File: config.mk
export PLATFORM = asap7
export DESIGN_NAME = phy_reset_sequencer
export DESIGN_NICKNAME = d
export VERILOG_FILES = /design/src/rtl/phy_reset_sequencer.sv
export SDC_FILE = /design/constraint.sdc
export NUM_CORES = 1
export LEC_CHECK = 0
export BUFFER_PORTS_ARGS = -buffer_cell BUFx2_ASAP7_75t_R
export CORE_MARGIN = 0.75
export CORE_UTILIZATION = 25
export CORNER = WC
export CTS_CLUSTER_SIZE = 14
export DETAILED_ROUTE_END_ITERATION = 7
export HOLD_SLACK_MARGIN = 6.0
export SETUP_SLACK_MARGIN = 5.0
export SLEW_MARGIN = 0
export SYNTH_ARGS = -nofsm -noshare
export SYNTH_HDL_FRONTEND = slang
export SYNTH_SLANG_ARGS = --single-unit
File: constraint.sdc
# times in ps, capacitances in fF
create_clock -name clk -period 710 [get_ports clk]
set_input_delay 142 -clock clk [delete_from_list [all_inputs] [get_ports clk]]
set_output_delay 142 -clock clk [all_outputs]
set_load 1 [all_outputs]
File: src/rtl/phy_reset_sequencer.sv
// -----------------------------------------------------------------------------
// phy_reset_sequencer
//
// Purpose:
//   Brings one SATA PHY lane out of reset in a fixed order. The order is PLL
//   power-down, TX analog, TX digital, RX analog, then RX digital. It then
//   raises ready. The async PHY status inputs are synchronized first. The
//   sequence restarts on a lock timeout or a loss of lock.
//
// Optional build macro:
//   PHY_RESET_SEQ_STATUS_EN - when defined, adds the debug outputs state_code
//   and retry_cnt.
//
// Ports:
//   clk              in   single clock
//   reset_n          in   async active-low reset
//   pll_locked       in   async, TX PLL lock
//   cal_busy         in   async, PHY calibration in progress
//   cdr_locked       in   async, RX CDR locked to data
//   pll_powerdown    out  PLL power-down
//   tx_analogreset   out  TX PMA reset
//   tx_digitalreset  out  TX PCS reset
//   rx_analogreset   out  RX PMA reset
//   rx_digitalreset  out  RX PCS reset
//   ready            out  lane fully out of reset
//   state_code[2:0]  out  (STATUS_EN) current state, PLL_PD=0 .. READY=6
//   retry_cnt[7:0]   out  (STATUS_EN) saturating count of timeouts/lock losses
// -----------------------------------------------------------------------------

// Two-flop (plus optional extra stages) synchronizer, async active-high clear.
module ff_synchronizer #(
  parameter int EXTRA_STAGES = 0
) (
  input  logic clk,
  input  logic rst,
  input  logic d,
  output logic q
);
  localparam int STAGES = 2 + EXTRA_STAGES;

  logic [STAGES-1:0] chain;

  always_ff @(posedge clk or posedge rst) begin
    if (rst) chain <= '0;
    else     chain <= {chain[STAGES-2:0], d};
  end

  assign q = chain[STAGES-1];
endmodule

// State table
//   state      | meaning
//   PLL_PD     | PLL held powered down, everything in reset
//   WAIT_PLL   | PLL released, waiting for lock and calibration done
//   TX_SETTLE  | TX PMA released, letting it settle before PCS release
//   RX_PD      | TX fully released, RX PMA still held in reset
//   WAIT_CDR   | RX PMA released, waiting for CDR lock
//   CDR_SETTLE | CDR locked, qualifying that lock stays stable
//   READY      | all resets released, lane ready
module phy_reset_sequencer #(
  parameter int PLL_PD_CYCLES     = 1000,
  parameter int SETTLE_CYCLES     = 100,
  parameter int LOCK_TIMEOUT      = 65536,
  parameter int SYNC_EXTRA_STAGES = 0
) (
  input  logic       clk,
  input  logic       reset_n,
  input  logic       pll_locked,
  input  logic       cal_busy,
  input  logic       cdr_locked,
  output logic       pll_powerdown,
  output logic       tx_analogreset,
  output logic       tx_digitalreset,
  output logic       rx_analogreset,
  output logic       rx_digitalreset,
  output logic       ready
`ifdef PHY_RESET_SEQ_STATUS_EN
  ,
  output logic [2:0] state_code,
  output logic [7:0] retry_cnt
`endif
);

  typedef enum logic [2:0] {
    PLL_PD     = 3'd0,
    WAIT_PLL   = 3'd1,
    TX_SETTLE  = 3'd2,
    RX_PD      = 3'd3,
    WAIT_CDR   = 3'd4,
    CDR_SETTLE = 3'd5,
    READY      = 3'd6
  } state_t;

  // One counter serves every timed state, so size it for the longest interval.
  localparam int MAX_A = (PLL_PD_CYCLES > SETTLE_CYCLES) ? PLL_PD_CYCLES : SETTLE_CYCLES;
  localparam int MAX_N = (MAX_A > LOCK_TIMEOUT) ? MAX_A : LOCK_TIMEOUT;
  localparam int CW    = (MAX_N > 1) ? $clog2(MAX_N) : 1;

  localparam logic [CW-1:0] LD_PLL_PD = CW'(PLL_PD_CYCLES - 1);
  localparam logic [CW-1:0] LD_SETTLE = CW'(SETTLE_CYCLES - 1);
  localparam logic [CW-1:0] LD_LOCK   = CW'(LOCK_TIMEOUT - 1);

  // Bit order: pll_pd, tx_ana, tx_dig, rx_ana, rx_dig, ready
  localparam logic [5:0] OUTS_RESET = 6'b111110;

  logic          rst_sync;
  logic          pll_locked_s;
  logic          cal_busy_s;
  logic          cdr_locked_s;
  state_t        state;
  state_t        next_state;
  logic [CW-1:0] cnt;
  logic [CW-1:0] load_val;
  logic [5:0]    outs_q;
  logic [5:0]    outs_next;
  logic          cnt_zero;
  logic          pll_bad;

  assign rst_sync = ~reset_n;

  ff_synchronizer #(.EXTRA_STAGES(SYNC_EXTRA_STAGES)) u_sync_pll (
    .clk (clk), .rst (rst_sync), .d (pll_locked), .q (pll_locked_s)
  );
  ff_synchronizer #(.EXTRA_STAGES(SYNC_EXTRA_STAGES)) u_sync_cal (
    .clk (clk), .rst (rst_sync), .d (cal_busy), .q (cal_busy_s)
  );
  ff_synchronizer #(.EXTRA_STAGES(SYNC_EXTRA_STAGES)) u_sync_cdr (
    .clk (clk), .rst (rst_sync), .d (cdr_locked), .q (cdr_locked_s)
  );

  assign cnt_zero = (cnt == '0);
  assign pll_bad  = !pll_locked_s || cal_busy_s;

  always_comb begin
    next_state = state;
    case (state)
      PLL_PD:     if (cnt_zero) next_state = WAIT_PLL;
      WAIT_PLL: begin
        if (!pll_bad)      next_state = TX_SETTLE;
        else if (cnt_zero) next_state = PLL_PD;
      end
      TX_SETTLE:  if (cnt_zero) next_state = RX_PD;
      RX_PD:      if (cnt_zero) next_state = WAIT_CDR;
      WAIT_CDR: begin
        if (cdr_locked_s)  next_state = CDR_SETTLE;
        else if (cnt_zero) next_state = RX_PD;
      end
      CDR_SETTLE: begin
        if (!cdr_locked_s) next_state = WAIT_CDR;
        else if (cnt_zero) next_state = READY;
      end
      READY:      if (!cdr_locked_s) next_state = RX_PD;
      default:    next_state = PLL_PD;
    endcase
    // Once past WAIT_PLL, losing the PLL (or recalibration) trumps everything.
    if (state != PLL_PD && state != WAIT_PLL && pll_bad) next_state = PLL_PD;
  end

  always_comb begin
    load_val = LD_SETTLE;
    case (next_state)
      PLL_PD:             load_val = LD_PLL_PD;
      WAIT_PLL, WAIT_CDR: load_val = LD_LOCK;
      default:            load_val = LD_SETTLE;
    endcase
  end

  // Outputs decode the next state so they change on the same edge as state.
  always_comb begin
    outs_next = OUTS_RESET;
    case (next_state)
      PLL_PD:     outs_next = 6'b111110;
      WAIT_PLL:   outs_next = 6'b011110;
      TX_SETTLE:  outs_next = 6'b001110;
      RX_PD:      outs_next = 6'b000110;
      WAIT_CDR:   outs_next = 6'b000010;
      CDR_SETTLE: outs_next = 6'b000010;
      READY:      outs_next = 6'b000001;
      default:    outs_next = OUTS_RESET;
    endcase
  end

  always_ff @(posedge clk or negedge reset_n) begin
    if (!reset_n) begin
      state  <= PLL_PD;
      cnt    <= LD_PLL_PD;
      outs_q <= OUTS_RESET;
    end else begin
      state  <= next_state;
      outs_q <= outs_next;
      if (next_state != state) cnt <= load_val;
      else if (!cnt_zero)      cnt <= cnt - CW'(1);
    end
  end

  assign {pll_powerdown, tx_analogreset, tx_digitalreset,
          rx_analogreset, rx_digitalreset, ready} = outs_q;

`ifdef PHY_RESET_SEQ_STATUS_EN
  logic       retry_inc;
  logic [7:0] retry_q;

  // Timeout exits are the only WAIT_PLL->PLL_PD and WAIT_CDR->RX_PD paths.
  // An exit from READY that is caused only by recalibration is not a lock loss.
  always_comb begin
    retry_inc = 1'b0;
    if ((state == WAIT_PLL && next_state == PLL_PD) ||
        (state == WAIT_CDR && next_state == RX_PD)  ||
        (state == READY && next_state != READY && (!pll_locked_s || !cdr_locked_s)))
      retry_inc = 1'b1;
  end

  always_ff @(posedge clk or negedge reset_n) begin
    if (!reset_n)                          retry_q <= 8'd0;
    else if (retry_inc && retry_q != 8'hFF) retry_q <= retry_q + 8'd1;
  end

  assign state_code = state;
  assign retry_cnt  = retry_q;
`endif

endmodule

## After elaboration in Yosys (flattened, before gate mapping)

Cells that the tools add are included.

| operators by class | value |
|---|---|
| add/subtract/negate cells | 1 |
| equality and inequality tests | 15 |
| multiplexer cells | 15 |
| reductions and logical operators | 10 |

Operators with widths:

| operator | count |
|---|---|
| two-way mux 16 bit | 2 |
| one-hot mux 16 bit (2 select lines) | 1 |
| two-way mux 3 bit | 10 |
| one-hot mux 6 bit (5 select lines) | 1 |
| one-hot mux 3 bit (7 select lines) | 1 |
| equality test 3 bit, second input constant | 6 |
| logical NOT 16 bit | 1 |
| subtractor 16 x 1 -> 16 bit, second input constant | 1 |
| equality test 3 x 2 -> 1 bit, second input constant | 4 |
| equality test 3 x 1 -> 1 bit, second input constant | 2 |
| logical NOT 3 bit | 2 |
| OR reduction 2 bit | 2 |
| != test 3 x 1 -> 1 bit, second input constant | 1 |
| != test 3 bit | 1 |
| nonzero test 3 bit | 1 |
| logical AND 1 bit | 2 |
| != test 2 x 1 -> 1 bit, second input constant | 1 |
| logical NOT 1 bit | 1 |
| logical OR 1 bit | 1 |

| word-level totals | value |
|---|---|
| register bits after elaboration | 31 |
| input bits | 5 |
| output and inout port bits | 6 |
| logic and storage cells | 47 |

## Longest topological paths before layout

| logic depth | value |
|---|---|
| depth in word-level cells | 9 |
| mapped depth | 9 |
| mapped depth without buffers | 6 |

## By module

From an unflattened synthesis, not the netlist that was laid out.

| unflattened totals | value |
|---|---|
| cell total of the unflattened synthesis | 191 |
| area, all modules | 28.139 sq um |

Modules (own cells, without submodules):

| module | instances | cells each | area each (sq um) | sequential area each (sq um) |
|---|---|---|---|---|
| phy_reset_sequencer | 1 | 173 | 25.078 | 9.477 |
| ff_synchronizer | 3 | 6 | 1.021 | 0.758 |

## Worst setup path after synthesis

No wires, ideal clock.

| timing path | value |
|---|---|
| kind | register to register |
| from | register cnt[1] |
| to | register cnt[14] |
| setup time | 34.1 ps |
| data arrival time | 420.5 ps |
| data required time | 675.9 ps |
| path slack | 255.4 ps |
| cell stages (with the launch flop) | 8 |
| path buffers | 1 |
| clock period less this slack | 454.6 ps |
| path through | DFFASRHQNx1 AND4x1 BUFx6f AND5x2 AND5x2 XNOR2x1 OA21x2 OA21x2 |

| on the way | value |
|---|---|
| cells in the longest elaborated chain, start to end | 9 |
| elaborated cells on any way between the ends | 21 |
| those cells by class | add/sub (1); eq/ne (4); mux (13); reduce/logical (3) |

RTL lines:

| element | line | text |
|---|---|---|
| from (decl) | 112 | `logic [CW-1:0] cnt;` |
| from (signal assigned) | 191 | `if (next_state != state) cnt <= load_val;` |
| from (signal assigned) | 192 | `else if (!cnt_zero) cnt <= cnt - CW'(1);` |
| logical NOT 16 bit | 131 | `assign cnt_zero = (cnt == '0);` |
| two-way mux 3 bit (on tied branches) | - |  |
| two-way mux 3 bit (on tied branches) | 149, 139, 145 |  |
| one-hot mux 3 bit (7 select lines) | 136 | `case (state)` |
| two-way mux 3 bit | 156 | `if (state != PLL_PD && state != WAIT_PLL && pll_bad) next_state = PLL_PD;` |
| equality test 3 bit or equality test 3 x 1 -> 1 bit (tied branches) | 161 | `case (next_state)` |
| OR reduction 2 bit | 161 |  |
| one-hot mux 16 bit (2 select lines) | 161 |  |
| two-way mux 16 bit | 191 |  |

Several ways; a longest one is shown, not always the timed one. The select of a mux whose other input is x is not followed.
A chain may end at the register's enable or synchronous reset.

## Final worst setup path

| timing path | value |
|---|---|
| from | register cnt[1] |
| to | register cnt[5] |

| on the way | value |
|---|---|
| cells in the longest elaborated chain, start to end | 7 |
| elaborated cells on any way between the ends | 16 |
| those cells by class | add/sub (1); eq/ne (2); mux (12); reduce/logical (1) |

RTL lines:

| element | line |
|---|---|
| logical NOT 16 bit | 131 |
| two-way mux 3 bit (on tied branches) | - |
| two-way mux 3 bit (on tied branches) | 149, 139, 145 |
| one-hot mux 3 bit (7 select lines) | 136 |
| two-way mux 3 bit | 156 |
| != test 3 bit | 191 |
| != test 2 x 1 -> 1 bit (no source line) or two-way mux 16 bit (tied branches) | - |

Several ways; a longest one is shown, not always the timed one. The select of a mux whose other input is x is not followed.

==> metrics.txt <==
status=finished, final reports clean; die footprint=141.8 sq um; final design utilization=28.95%; I/O pins=11; share of cells above drive strength 1=36.70%; Total Nets Final=224; max cap viols=0; Post-CTS Setup Repair Bufs=0; clock root cell=BUFx2; gpl congestion=0.5631; number of H-tree levels=2; CTS tree=built; RR Endpoint=cnt[5]; Hold Buf Count CTS=0; PwrDens=3986 mW/mm^2; DP Wirelength=315 microns; minimum clock period=547.0 ps; clock sink count=31; highest routed metal layer=M5; 1st-pass router iterations=2; WL M4=29 microns; Tcrit/Tclk final=77.05%; post-route setup TNS=0 ps; total number of vias=1,729; DP Area=30.36 sq um; routed wl M3=219 microns; DRC errors left=0; # port buffers=10; Antenna diodes=0; GRT overflow=0; largest net degree at the start of global routing=32; Yosys cell types=32; Placement Rows=38; hold path cells=1; final hold violation count=0; initial core utilization=25.45%; CP required=755 ps; setup violators final=0; Placed Cells=288; synthesized area=27.08 sq um; Critical Path End Type=flop; worst r2r path cells=6; Hold WC Path Type=in -> reg; Post-DRT Antenna Nets=0; Clock Latency Late Sink=74 ps; clk slew on worst S/H paths=40 ps; CTS Buf Count=5; synthesized area per cell=0.1488 sq um; Longest Clk Path Bufs=2; Hold Startpoint=cdr_locked; core area=106.4 sq um; Non-Filler Instances=294; Synth Instances=182; worst-path fanout max=13; Rel. slew slack=24.91%; initial DRC count=22; Peak Freq=1828 MHz; VDD IR-drop max=0.0008644 V; first-pass GRT wire length=725 microns; Min-Delay Endpoint=u_sync_cdr.chain[0]; post-cts resize count=0; CP Class=reg -> reg; vias per cell=5.881; Tightest Pin Transition=240.3 ps; max-slew violations=0; Area Growth Syn to Fin=13.73%; clock skew=6.970 ps; Synth warnings=1; RSZ-0062 raised after global routing=no; Critical Path Source Type=flop; final WL=440 microns; gr usage total=3.993%; Worst EP arrival=592 ps; Finished Cell Area=30.79 sq um; post-synthesis sequential area ratio=43.40%; die width=11.91 microns; static leakage=296.8 nW; Die H=11.91 microns; vias in the first global route=1,593; # fillers=496; Reg2Reg Setup Slack=163 ps; Reg-to-Reg Start=cnt[1]; Synth Register Bits=31; DRT M2 WL=181 microns; Wirelength per Cell=1.497 microns
-- sequential cells by signal, indices dropped and copies added, names as in the netlist --
name,flops
u_sync_cal.chain,2
u_sync_pll.chain,2
cnt,16
outs_q,6
state,3
u_sync_cdr.chain,2
-- kinds of logic (layout without fill, tap and decap cells) --
group                  after synthesis  in the layout  share of synthesized area, %
AO/OA/AOI/OAI                       59             59                         23.75
AND/OR/NAND/NOR                     53             53                         19.66
flip-flops                          31             31                         43.40
buffers and inverters               27             33                         6.462
XOR/XNOR                            11             11                         6.570
other                                1             31                        0.1616
-- where the power goes --
| group | internal (mW) | switching, mW |
|---|---|---|
| combinational | 0.0285 | 0.0144 |
| sequential | 0.0485 | 0.0121 |
| clock | 0.00669 | 0.0122 |
| total | 0.0837 | 0.0387 |
-- final cells by class --
cell class              instances  area [sq um]  area share [%]
clock buffers                   6        0.4374           1.420
inverters                      16        0.6998           2.273
multi-input cells             123         13.53           43.94
flip-flops and latches         31         11.75           38.16
well taps                      76         2.216           7.197
tie cells                      31         1.356           4.403
repair buffers                 11        0.8019           2.604
-- how the worst max path moves through the flow --
| stage | from | end | cells after the start |
|---|---|---|---|
| floorplan | cnt[1] | cnt[14] | 7 |
| global placement | cnt[1] | cnt[1] | 6 |
| detailed placement | cnt[1] | cnt[1] | 6 |
| CTS | cnt[1] | cnt[5] | 6 |
| global route | cnt[1] | cnt[5] | 6 |
| finish | cnt[1] | cnt[5] | 6 |
-- through the flow --
stage          total power [mW]  hold WS [ps]  worst slack, ps
2_1_floorplan            0.1004         67.23            255.4
3_3_place_gp             0.1045         67.58            178.0
3_5_place_dp             0.1049         68.03            174.1
4_1_cts                  0.1236         62.56            165.0
5_1_grt                  0.1278         57.43            143.1
6_report                 0.1227         64.46            163.0
-- layer usage --
metal / track usage [%] / up-vias
M7: 0 / -
M3: 8.287 / 75
M4: 1.100 / 12
M2: 8.795 / 969
M1: - / 673
M6: 0 / 0
M5: 1.229 / 0
-- worst max-delay path, cell delays in order (launching register included) --
cell and delay (ps):
DFFASRHQNx1 115, AND4x1 107, AND2x4 50, NAND2x1 45, OA211x2 106, NOR2x1 49, OR2x2 45
-- layout by cell type (no fill, tap or decap), types with 2 or more instances in the layout --
cell          n
NOR2x1        5
AO221x1       2
AND2x2        9
NAND2x1       6
AND5x2        2
OR4x1         2
AND4x2        3
BUFx2        17
OR2x2         5
AOI21x1       3
OA211x2       2
AO21x1       14
AOI22x1       2
INVx1        16
TIEHIx1      31
OAI21x1       3
AND3x1       13
OA22x2        3
XNOR2x2      10
AND4x1        6
OA21x2       26
DFFASRHQNx1  31
-- synth_stat cells (all sizes together) --
cell | count | share of area, %
DFFASRHQN | 31 | 43
OA21 | 26 | 9.8
INV | 16 | 2.6
AO21 | 15 | 4.9
AND3 | 14 | 4.6
BUF | 11 | 3.9
XNOR2 | 11 | 6.6
AND2 | 10 | 3.4
AND4 | 9 | 3.6
NAND2 | 6 | 1.9
NOR2 | 5 | 1.6
OR2 | 5 | 1.6
AOI21 | 3 | 1.3
OA22 | 3 | 1.6
OAI21 | 3 | 1.3
AND5 | 2 | 2.2
AO221 | 2 | 1.1
AOI22 | 2 | 1.1
OA211 | 2 | 0.86
OR4 | 2 | 0.75
AO32 | 1 | 0.43
AOI211 | 1 | 0.65
AOI221 | 1 | 0.75
TIEHI | 1 | 0.16
Note: power is estimated with default switching activity, not from simulation.
